--- config.mk ---
export PLATFORM = ihp-sg13g2
export DESIGN_NAME = fifo_wr_arbiter
export DESIGN_NICKNAME = d
export VERILOG_FILES = /design/src/rtl/fifo_pkg.sv /design/src/rtl/fifo_wr_arbiter_pick.sv /design/src/rtl/fifo_wr_arbiter.sv
export SDC_FILE = /design/constraint.sdc
export NUM_CORES = 1
export LEC_CHECK = 0
export CAP_MARGIN = 20
export CELL_PAD_IN_SITES_DETAIL_PLACEMENT = 2
export CELL_PAD_IN_SITES_GLOBAL_PLACEMENT = 2
export CORE_MARGIN = 20
export CORE_UTILIZATION = 32
export DETAILED_ROUTE_END_ITERATION = 12
export DONT_BUFFER_PORTS = 1
export GPL_ROUTABILITY_DRIVEN = 0
export PLACE_DENSITY_LB_ADDON = 0.1
export SKIP_CTS_REPAIR_TIMING = 1
export SYNTH_ARGS = -nofsm -noshare
export SYNTH_HDL_FRONTEND = slang
export SYNTH_HIERARCHICAL = 1
export SYNTH_SLANG_ARGS = --single-unit
--- constraint.sdc ---
create_clock -name clk -period 0.9 [get_ports clk]
set_input_delay 0.09 -clock clk [delete_from_list [all_inputs] [get_ports clk]]
set_output_delay 0.09 -clock clk [all_outputs]
set_load 0.01 [all_outputs]
--- src/rtl/fifo_pkg.sv ---
// ----------------------------------------------------------------------------
// fifo_pkg
// Shared types and helpers for the FIFO write-side arbitration logic.
//   arb_state_e : arbiter FSM states (IDLE, BURST)
//   rr_pick     : round-robin search of a valid vector starting at an index,
//                 wrapping modulo n (n <= RR_MAX_N). Returns {any, index}.
// ----------------------------------------------------------------------------
package fifo_pkg;

    typedef enum logic {
        IDLE  = 1'b0,
        BURST = 1'b1
    } arb_state_e;

    localparam int RR_MAX_N = 16;
    localparam int RR_IDX_W = 4;

    // Candidate index is start+k, folded back by one subtraction of n. Since
    // start < n and only k < n is considered, a single fold is an exact
    // modulo, so indices >= n are never produced.
    function automatic logic [RR_IDX_W:0] rr_pick(
        input logic [RR_MAX_N-1:0] valid,
        input logic [RR_IDX_W-1:0] start,
        input int                  n
    );
        logic                found;
        logic [RR_IDX_W-1:0] idx;
        int                  cand;
        found = 1'b0;
        idx   = '0;
        for (int k = 0; k < RR_MAX_N; k++) begin
            cand = int'(start) + k;
            if (cand >= n) cand = cand - n;
            if ((k < n) && !found && valid[cand[RR_IDX_W-1:0]]) begin
                found = 1'b1;
                idx   = cand[RR_IDX_W-1:0];
            end
        end
        return {found, idx};
    endfunction

endpackage

--- src/rtl/fifo_wr_arbiter_pick.sv ---
// ----------------------------------------------------------------------------
// rr_priority_pick
// Combinational round-robin priority encoder.
//   i_valid [N]     : request vector
//   i_start [IDX_W] : highest-priority index (must be < N)
//   o_idx   [IDX_W] : first set bit at or above i_start, wrapping modulo N
//   o_any           : at least one request is set
// ----------------------------------------------------------------------------
module rr_priority_pick
    import fifo_pkg::*;
#(
    parameter int N     = 4,
    parameter int IDX_W = $clog2(N)
) (
    input  logic [N-1:0]     i_valid,
    input  logic [IDX_W-1:0] i_start,
    output logic [IDX_W-1:0] o_idx,
    output logic             o_any
);

    logic [RR_MAX_N-1:0] w_valid;
    logic [RR_IDX_W-1:0] w_start;
    logic [RR_IDX_W:0]   w_res;

    // Widen to the helper's fixed size; unused upper requests stay zero.
    always_comb begin
        w_valid          = '0;
        w_valid[N-1:0]   = i_valid;
        w_start          = '0;
        w_start[IDX_W-1:0] = i_start;
        w_res            = rr_pick(w_valid, w_start, N);
        o_idx            = IDX_W'(w_res[RR_IDX_W-1:0]);
        o_any            = w_res[RR_IDX_W];
    end

endmodule

--- src/rtl/fifo_wr_arbiter.sv ---
// ----------------------------------------------------------------------------
// fifo_wr_arbiter
// Round-robin arbiter sharing one sync_fifo write port among N_REQ producers.
// A grant lasts up to MAX_BURST accepted words; each FIFO word is tagged with
// the producer index: fifo_wr_data = {owner, payload}.
//   clk, rst_n     : clock, asynchronous active-low reset
//   req_valid [N]  : producer word offered
//   req_data  [N*DATA_W] : producer i at [i*DATA_W +: DATA_W]
//   req_ready [N]  : producer word accepted (valid & ready)
//   fifo_full      : registered FIFO full flag
//   fifo_wr_en     : FIFO write strobe
//   fifo_wr_data   : {owner tag, payload}
//   grant_id       : current owner, meaningful while busy
//   busy           : burst in progress
// ----------------------------------------------------------------------------
module fifo_wr_arbiter
    import fifo_pkg::*;
#(
    parameter int N_REQ     = 4,
    parameter int DATA_W    = 32,
    parameter int MAX_BURST = 4
) (
    input  logic                              clk,
    input  logic                              rst_n,
    input  logic [N_REQ-1:0]                  req_valid,
    input  logic [N_REQ*DATA_W-1:0]           req_data,
    output logic [N_REQ-1:0]                  req_ready,
    input  logic                              fifo_full,
    output logic                              fifo_wr_en,
    output logic [$clog2(N_REQ)+DATA_W-1:0]   fifo_wr_data,
    output logic [$clog2(N_REQ)-1:0]          grant_id,
    output logic                              busy
);

    localparam int TAG_W = $clog2(N_REQ);

    arb_state_e       r_state,    w_state_nxt;
    logic [TAG_W-1:0] r_owner,    w_owner_nxt;
    logic [TAG_W-1:0] r_rr_ptr,   w_rr_nxt;
    logic [7:0]       r_beat_cnt, w_beat_nxt;

    logic [TAG_W-1:0] w_pick;
    logic             w_any;
    logic [TAG_W-1:0] w_owner_inc;
    logic             w_owner_vld;
    logic             w_xfer;
    logic [7:0]       w_beat_inc;
    logic             w_last;
    logic [DATA_W-1:0] w_data [N_REQ];

    for (genvar gi = 0; gi < N_REQ; gi++) begin : g_slice
        assign w_data[gi] = req_data[gi*DATA_W +: DATA_W];
    end

    rr_priority_pick #(
        .N     (N_REQ),
        .IDX_W (TAG_W)
    ) u_pick (
        .i_valid (req_valid),
        .i_start (r_rr_ptr),
        .o_idx   (w_pick),
        .o_any   (w_any)
    );

    // Explicit wrap so non-power-of-two N_REQ never yields an unused index.
    assign w_owner_inc = (r_owner == TAG_W'(N_REQ-1)) ? '0 : r_owner + 1'b1;
    assign w_owner_vld = req_valid[r_owner];
    assign busy        = (r_state == BURST);
    // fifo_full gates the write directly, so no write is ever issued into a
    // full FIFO.
    assign w_xfer      = busy & w_owner_vld & ~fifo_full;
    assign w_beat_inc  = r_beat_cnt + 8'd1;
    assign w_last      = (w_beat_inc == 8'(MAX_BURST));

    always_ff @(posedge clk or negedge rst_n) begin
        if (!rst_n) begin
            r_state    <= IDLE;
            r_owner    <= '0;
            r_rr_ptr   <= '0;
            r_beat_cnt <= '0;
        end else begin
            r_state    <= w_state_nxt;
            r_owner    <= w_owner_nxt;
            r_rr_ptr   <= w_rr_nxt;
            r_beat_cnt <= w_beat_nxt;
        end
    end

    always_comb begin
        w_state_nxt = r_state;
        w_owner_nxt = r_owner;
        w_rr_nxt    = r_rr_ptr;
        w_beat_nxt  = r_beat_cnt;
        case (r_state)
            IDLE: begin
                if (w_any) begin
                    w_state_nxt = BURST;
                    w_owner_nxt = w_pick;
                    w_beat_nxt  = '0;
                end
            end
            BURST: begin
                if (w_xfer) begin
                    w_beat_nxt = w_beat_inc;
                    if (w_last) begin
                        w_state_nxt = IDLE;
                        w_rr_nxt    = w_owner_inc;
                    end
                end else if (!fifo_full && !w_owner_vld) begin
                    // Owner went idle; a drop while full does not count.
                    w_state_nxt = IDLE;
                    w_rr_nxt    = w_owner_inc;
                end
            end
            default: w_state_nxt = IDLE;
        endcase
    end

    always_comb begin
        req_ready = '0;
        if (busy && !fifo_full) req_ready[r_owner] = 1'b1;
    end

    assign fifo_wr_en   = w_xfer;
    assign fifo_wr_data = {r_owner, w_data[r_owner]};
    assign grant_id     = r_owner;

endmodule
==> results of run 1 <==
==> registers in the layout, summed over array words and instances, names as in the netlist <==
| register | count |
|---|---|
| r_rr_ptr | 2 |
| r_beat_cnt | 8 |
| grant_id | 2 |
| busy | 1 |
==> logic make-up after synthesis <==
logic type             after synthesis  synth area share
AND/OR/NAND/NOR                     41            0.1374
multiplexers                        38            0.4769
AO/OA/AOI/OAI                       22           0.08471
flip-flops                          13            0.2253
XOR/XNOR                             3           0.01540
buffers and inverters               19           0.06033
==> metrics by stage <==
step | setup TNS [ns] | setup WS [ns]
2_1_floorplan | -0.2878 | -0.08710
3_3_place_gp | -1.049 | -0.09685
3_5_place_dp | -1.325 | -0.1221
4_1_cts | -7.955 | -0.2841
5_1_grt | -6.774 | -0.1948
6_report | -4.678 | -0.1563
==> worst register-to-register path, stage by stage, from the launching register on <==
cell and delay, ns:
dfrbpq_2 0.23, mux4_1 0.26, buf_2 0.10, buf_2 0.08
a21oi_2 0.10, mux2_1 0.18
==> layout by cell type (no fill, tap or decap), types with 2 or more instances in the layout <==
cell / n
a21o_1: 6
a21oi_1: 6
a21oi_2: 2
and2_1: 2
buf_1: 31
buf_16: 11
buf_2: 9
buf_4: 5
buf_8: 10
dfrbpq_1: 8
dfrbpq_2: 5
inv_1: 8
mux2_1: 5
mux4_1: 33
nand2_1: 5
nand2_2: 5
nand2b_1: 5
nand3_1: 5
nand4_1: 2
nor2_2: 2
nor2b_1: 3
nor3_2: 3
o21ai_1: 6
or4_1: 5
xor2_1: 3
==> final cells by class <==
class	instances	area, sq um
clock buffer	3	43.55
clock inverter	1	5.443
fill	532	4609
inverter	8	48.99
multi-input combinational	104	2068
sequential	13	645.9
timing repair buffer	63	1071
==> power by group <==
part	switching [uW]	internal, uW
registers	119	1030
clock network	124	126
logic	1600	2930
==> routing by layer <==
| layer | vias to the layer above | track usage | wire length [microns] |
|---|---|---|---|
| Metal1 | 706 | - | - |
| Metal2 | 655 | 0.1753 | 5618 |
| Metal3 | 2 | 0.1240 | 4646 |
| Metal4 | 0 | 0 | 18 |
| Metal5 | - | 0 | 0 |
==> worst max-delay path by stage <==
stage,start,end,cells after the start
after floorplan,grant_id[1],r_beat_cnt[5],6
after global placement,grant_id[1],r_beat_cnt[5],5
after detailed placement,grant_id[1],r_beat_cnt[3],5
after CTS,grant_id[1],fifo_wr_data[15],4
after global routing,grant_id[1],r_rr_ptr[0],5
final,grant_id[1],r_rr_ptr[0],5
==> results.py, run 1 <==
metrics = {
    "global_route": {
        "grt_antenna_before_repair": 0,
        "overflow": 0,
        "grt_max_degree": 14,
        "grt_usage": 0.07329,
        "grt_pass1_wl_microns": 13640,
        "grt_pass1_vias": 1565,
    },
    "yosys": {
        "yosys.area.top_type_share": 0.4448,
        "synth_common_cells": "mux4_1 (33), dfrbpq_1 (13), nand2_1 (9), inv_1 (7)",
        "ys.flop_type": "dfrbpq_1",
        "yosysWarningCount": 4,
        "syn_inst": 136,
        "syn-mean-instance-area_sq_um": 20.79,
        "synth.area.top_cells": "mux4_1 (44%), dfrbpq_1 (23%), mux2_1 (3.2%), a21o_1 (2.7%), or4_1 (2.6%)",
        "synth_cell_types": 27,
        "syn-num-nets": 271,
        "yosysTopAreaCell": "mux4_1",
        "syn_area_sq_um": 2827,
        "synth-seq-cells": 13,
        "yosysMostFrequentCell": "mux4_1",
        "ys_seq_area_frac": 0.2253,
    },
    "setup_path": {
        "cp_cell_sequence": "mux4_1, buf_2, buf_2, a21oi_2, mux2_1",
        "cpPeakStageDelay_ns": 0.26,
        "r2r_setup_slack_ns": -0.16,
        "path_max_fanout": 3,
        "r2r_end": "r_rr_ptr[0]",
        "crit_type": "reg -> reg",
        "cp_slowest_cell": "mux4_1",
        "cp-end-kind": "register",
        "path_buf_inv": 2,
        "r2r_cells": 5,
        "rr_startpoint": "grant_id[1]",
        "critical_path_arrival_ns": 1.12,
        "cp.required_ns": 0.96,
        "critPathTopFamily": "multiplexers",
        "worstSetupStartpointType": "register",
        "cpMostUsedCell": "buf_2",
    },
    "sta": {
        "layout_setup_ws_ns": -0.1563,
        "clock_skew_ns": 0.003275,
        "slew_viol_final": 0,
        "slew_headroom": 0.9395,
        "tightest_slew_ns": 0.1517,
        "fin_crit_sh": 1.174,
        "drv_fanout": 0,
        "rsz0062_at_grt": "true",
        "max_clock_freq_mhz": 946.7,
        "finalCriticalPeriod_ns": 1.056,
        "finalSetupViolCount": 48,
        "hold_viol": 0,
        "fin_hold_ws_ns": 0.009652,
    },
    "route": {
        "wl_per_cell_microns": 53.56,
        "vias_per_cell": 7.099,
        "vias": 1363,
        "routed_wirelength_microns": 10280,
        "ant_nets": 0,
        "dr.first_iter.drc_count": 50,
        "remaining_drc_errors": 0,
        "dr.pass1.iters": 4,
    },
    "die": {
        "start_util": 0.3329,
        "nWellTaps": 0,
        "core_sq_um": 8491,
        "die_h_microns": 134.0,
        "die_w_microns": 134.0,
        "fp.dieArea_sq_um": 17950,
        "io_pins": 177,
        "rows": 24,
    },
    "outcome": {
        "violations": "negative setup slack",
        "status": "finished, violations left",
    },
    "final_layout": {
        "drive_above_1_share": 0.2865,
        "stdcell_count": 192,
        "n_antenna_cell": 0,
        "fin_util": 0.4573,
        "stdcell_area_sq_um": 3883,
        "fin_nets": 328,
        "area_growth_pct": 37.36,
    },
    "place": {
        "dp_cells": 168,
        "io_buffer_count": 0,
        "post-dp-hpwl_microns": 8851,
        "place_area_sq_um": 3114,
    },
    "clock_network": {
        "cts-htree-levels": 1,
        "cts.path.max_buffers": 2,
        "clkTransAtPathRegs_ns": 0.05,
        "cts_tree": "done",
        "clock_sinks": 13,
        "cts_inserted_buffers": 3,
        "cts_root_buf": "buf_4",
        "clkLatencyLatePin_ns": 0.18,
    },
    "pwr": {
        "power.density_nw_per_um2": 1527,
        "leakagePower_uw": 0.3180,
        "ir_drop_uv": 10770,
        "power_uw": 5928,
    },
    "worst_hold_path": {
        "hp-class": "in -> async",
    },
    "job": {
        "drv_cap": 0,
    },
}
Note: power is estimated with default switching activity, not from simulation.
==> run 2, diff against run 1 <==
- CORE_ASPECT_RATIO: not set -> 0.75
- RECOVER_POWER: not set -> 25
- SKIP_LAST_GASP: not set -> 1
==> run 2 against run 1 <==
The run still ends with negative setup slack unresolved. Sequential share of layout area is 0.89 points higher. Critical path depth rose by 1. Combinational power shrank 9.1%. Clock power is essentially flat. Cell count up 1.0%. Cell area is 4.5% lower. Clock skew grew 0.0015 ns. Worst setup slack worse by 0.018 ns. Fmax fell by 1.7%. Via count rose by 4.5%. Die area increased by 0.43%.
==> results.py, run 2 (synthesized netlist as in run 1, its figures left out) <==
metrics = {
    "sta": {
        "rsz0062_at_grt": "true",
        "drv_fanout": 0,
        "hold_viol": 0,
        "finalSetupViolCount": 46,
        "layout_setup_ws_ns": -0.1748,
        "max_clock_freq_mhz": 930.4,
        "finalCriticalPeriod_ns": 1.075,
        "slew_viol_final": 0,
        "slew_headroom": 0.9355,
        "tightest_slew_ns": 0.1617,
        "fin_crit_sh": 1.194,
        "clock_skew_ns": 0.004815,
    },
    "global_route": {
        "grt_usage": 0.06985,
        "grt_pass1_wl_microns": 13370,
        "grt_pass1_vias": 1460,
        "grt_max_degree": 14,
        "overflow": 0,
        "grt_antenna_before_repair": 0,
    },
    "clock_network": {
        "cts_root_buf": "buf_4",
        "clkTransAtPathRegs_ns": 0.05,
        "cts_tree": "done",
        "cts.path.max_buffers": 2,
        "clock_sinks": 13,
        "cts_inserted_buffers": 3,
        "clkLatencyLatePin_ns": 0.18,
        "cts-htree-levels": 1,
    },
    "die": {
        "nWellTaps": 0,
        "rows": 20,
        "core_sq_um": 8165,
        "io_pins": 177,
        "start_util": 0.3462,
        "die_h_microns": 121.4,
        "die_w_microns": 148.5,
        "fp.dieArea_sq_um": 18030,
    },
    "setup_path": {
        "critPathLaunch": "grant_id[1]",
        "crit_type": "reg -> reg",
        "rr_startpoint": "grant_id[1]",
        "r2r_cells": 6,
        "setup.worst_path.end": "r_beat_cnt[5]",
        "cp.required_ns": 0.96,
        "r2r_end": "r_beat_cnt[5]",
        "cp_cell_sequence": "mux4_1, nand2_2, inv_4, buf_1, a21o_1, a21o_1",
        "cp_slowest_cell": "mux4_1",
        "r2r_setup_slack_ns": -0.17,
        "cpMostUsedCell": "a21o_1",
        "cp-end-kind": "register",
        "cpPeakStageDelay_ns": 0.29,
        "path_max_fanout": 4,
        "worstSetupStartpointType": "register",
        "critical_path_arrival_ns": 1.13,
    },
    "final_layout": {
        "fin_util": 0.4540,
        "fillers": 512,
        "drive_above_1_share": 0.2680,
        "final_common_cell": "buf_1",
        "n_antenna_cell": 0,
        "fin_nets": 330,
        "mostFrequentLayoutCells": "buf_1 (37), mux4_1 (33), buf_2 (10), buf_8 (10), nand2_1 (8)",
        "top_register": "r_beat_cnt",
        "area_growth_pct": 31.13,
        "largest_reg_flops": 8,
    },
    "route": {
        "vias_per_cell": 7.340,
        "wl_per_cell_microns": 54.31,
        "wl_metal2_microns": 5866,
        "wl_metal4_microns": 63,
        "ant_nets": 0,
        "remaining_drc_errors": 0,
        "vias": 1424,
        "dr.pass1.iters": 4,
        "routed.top_layer": "Metal4",
        "metal3_length_microns": 4607,
        "routed_wirelength_microns": 10540,
        "dr.first_iter.drc_count": 54,
    },
    "pwr": {
        "ir_drop_uv": 10840,
        "power.density_nw_per_um2": 1494,
        "leakagePower_uw": 0.3035,
    },
    "worst_hold_path": {
        "hp-class": "in -> async",
    },
    "place": {
        "dpl_worst_slack_ns": -0.1026,
        "post-dp-hpwl_microns": 8987,
        "io_buffer_count": 0,
    },
    "outcome": {
        "violations": "negative setup slack",
        "status": "finished, violations left",
    },
    "job": {
        "drv_cap": 0,
    },
}
## run 2: cell count changes in the layout (fill, tap and decap cells not counted), moves of 2 or more
| cell | delta |
|---|---|
| buf_1 | +6 |
| buf_16 | -5 |
| nand2_1 | +3 |
| nand2_2 | -3 |
| a21oi_1 | -2 |
| a21oi_2 | +2 |
| dfrbpq_1 | -2 |
| dfrbpq_2 | +2 |
## run 2: layout make-up
type                       instances  area [sq um]  area share
multi-input combinational        104          2061      0.5560
clock inverter                     1         5.443    0.001468
inverter                           8         50.80     0.01371
sequential                        13         649.6      0.1752
timing repair buffer              65         896.3      0.2418
clock buffer                       3         43.55     0.01175
## run 2: worst min-delay path by stage
stage,end,slack (ns)
4_1_cts,r_rr_ptr[1],0.01
3_5_place_dp,r_beat_cnt[4],0.19
6_report,r_beat_cnt[1],0.009
2_1_floorplan,busy,0.19
5_1_grt,r_beat_cnt[4],0.01
3_3_place_gp,r_beat_cnt[4],0.20
## run 2: metrics by stage
step / TNS, ns / cells / power, uW / hold slack [ns] / area [sq um]
CTS: -8.437 / 170 / 4694 / 0.01196 / 3186
floorplan: -0.2878 / 136 / 3745 / 0.1870 / 2867
global route: -6.314 / 194 / 5777 / 0.01074 / 3707
detailed placement: -1.654 / 166 / 4436 / 0.1938 / 3137
global placement: -1.199 / 166 / 4364 / 0.1961 / 3137
finish: -4.413 / 194 / 5536 / 0.008898 / 3707
## run 2: report_power, final
group          internal (uW)  switching, uW
Sequential              1030            125
Clock                    126            126
Combinational           2600           1530
Total                   3760           1780
## run 2: critical path, delay by kind of cell, from the launching register on
family | cells | cell delay, ns
compound gates | 2 | 0.23
simple gates | 1 | 0.09
buf+inv | 2 | 0.11
flops | 1 | 0.23
mux | 1 | 0.29
## run 2: routing by layer
metal	global-route usage	up-vias
Metal1	-	706
Metal2	0.1782	706
Metal3	0.1103	12
Metal4	0	0
Metal5	0	-
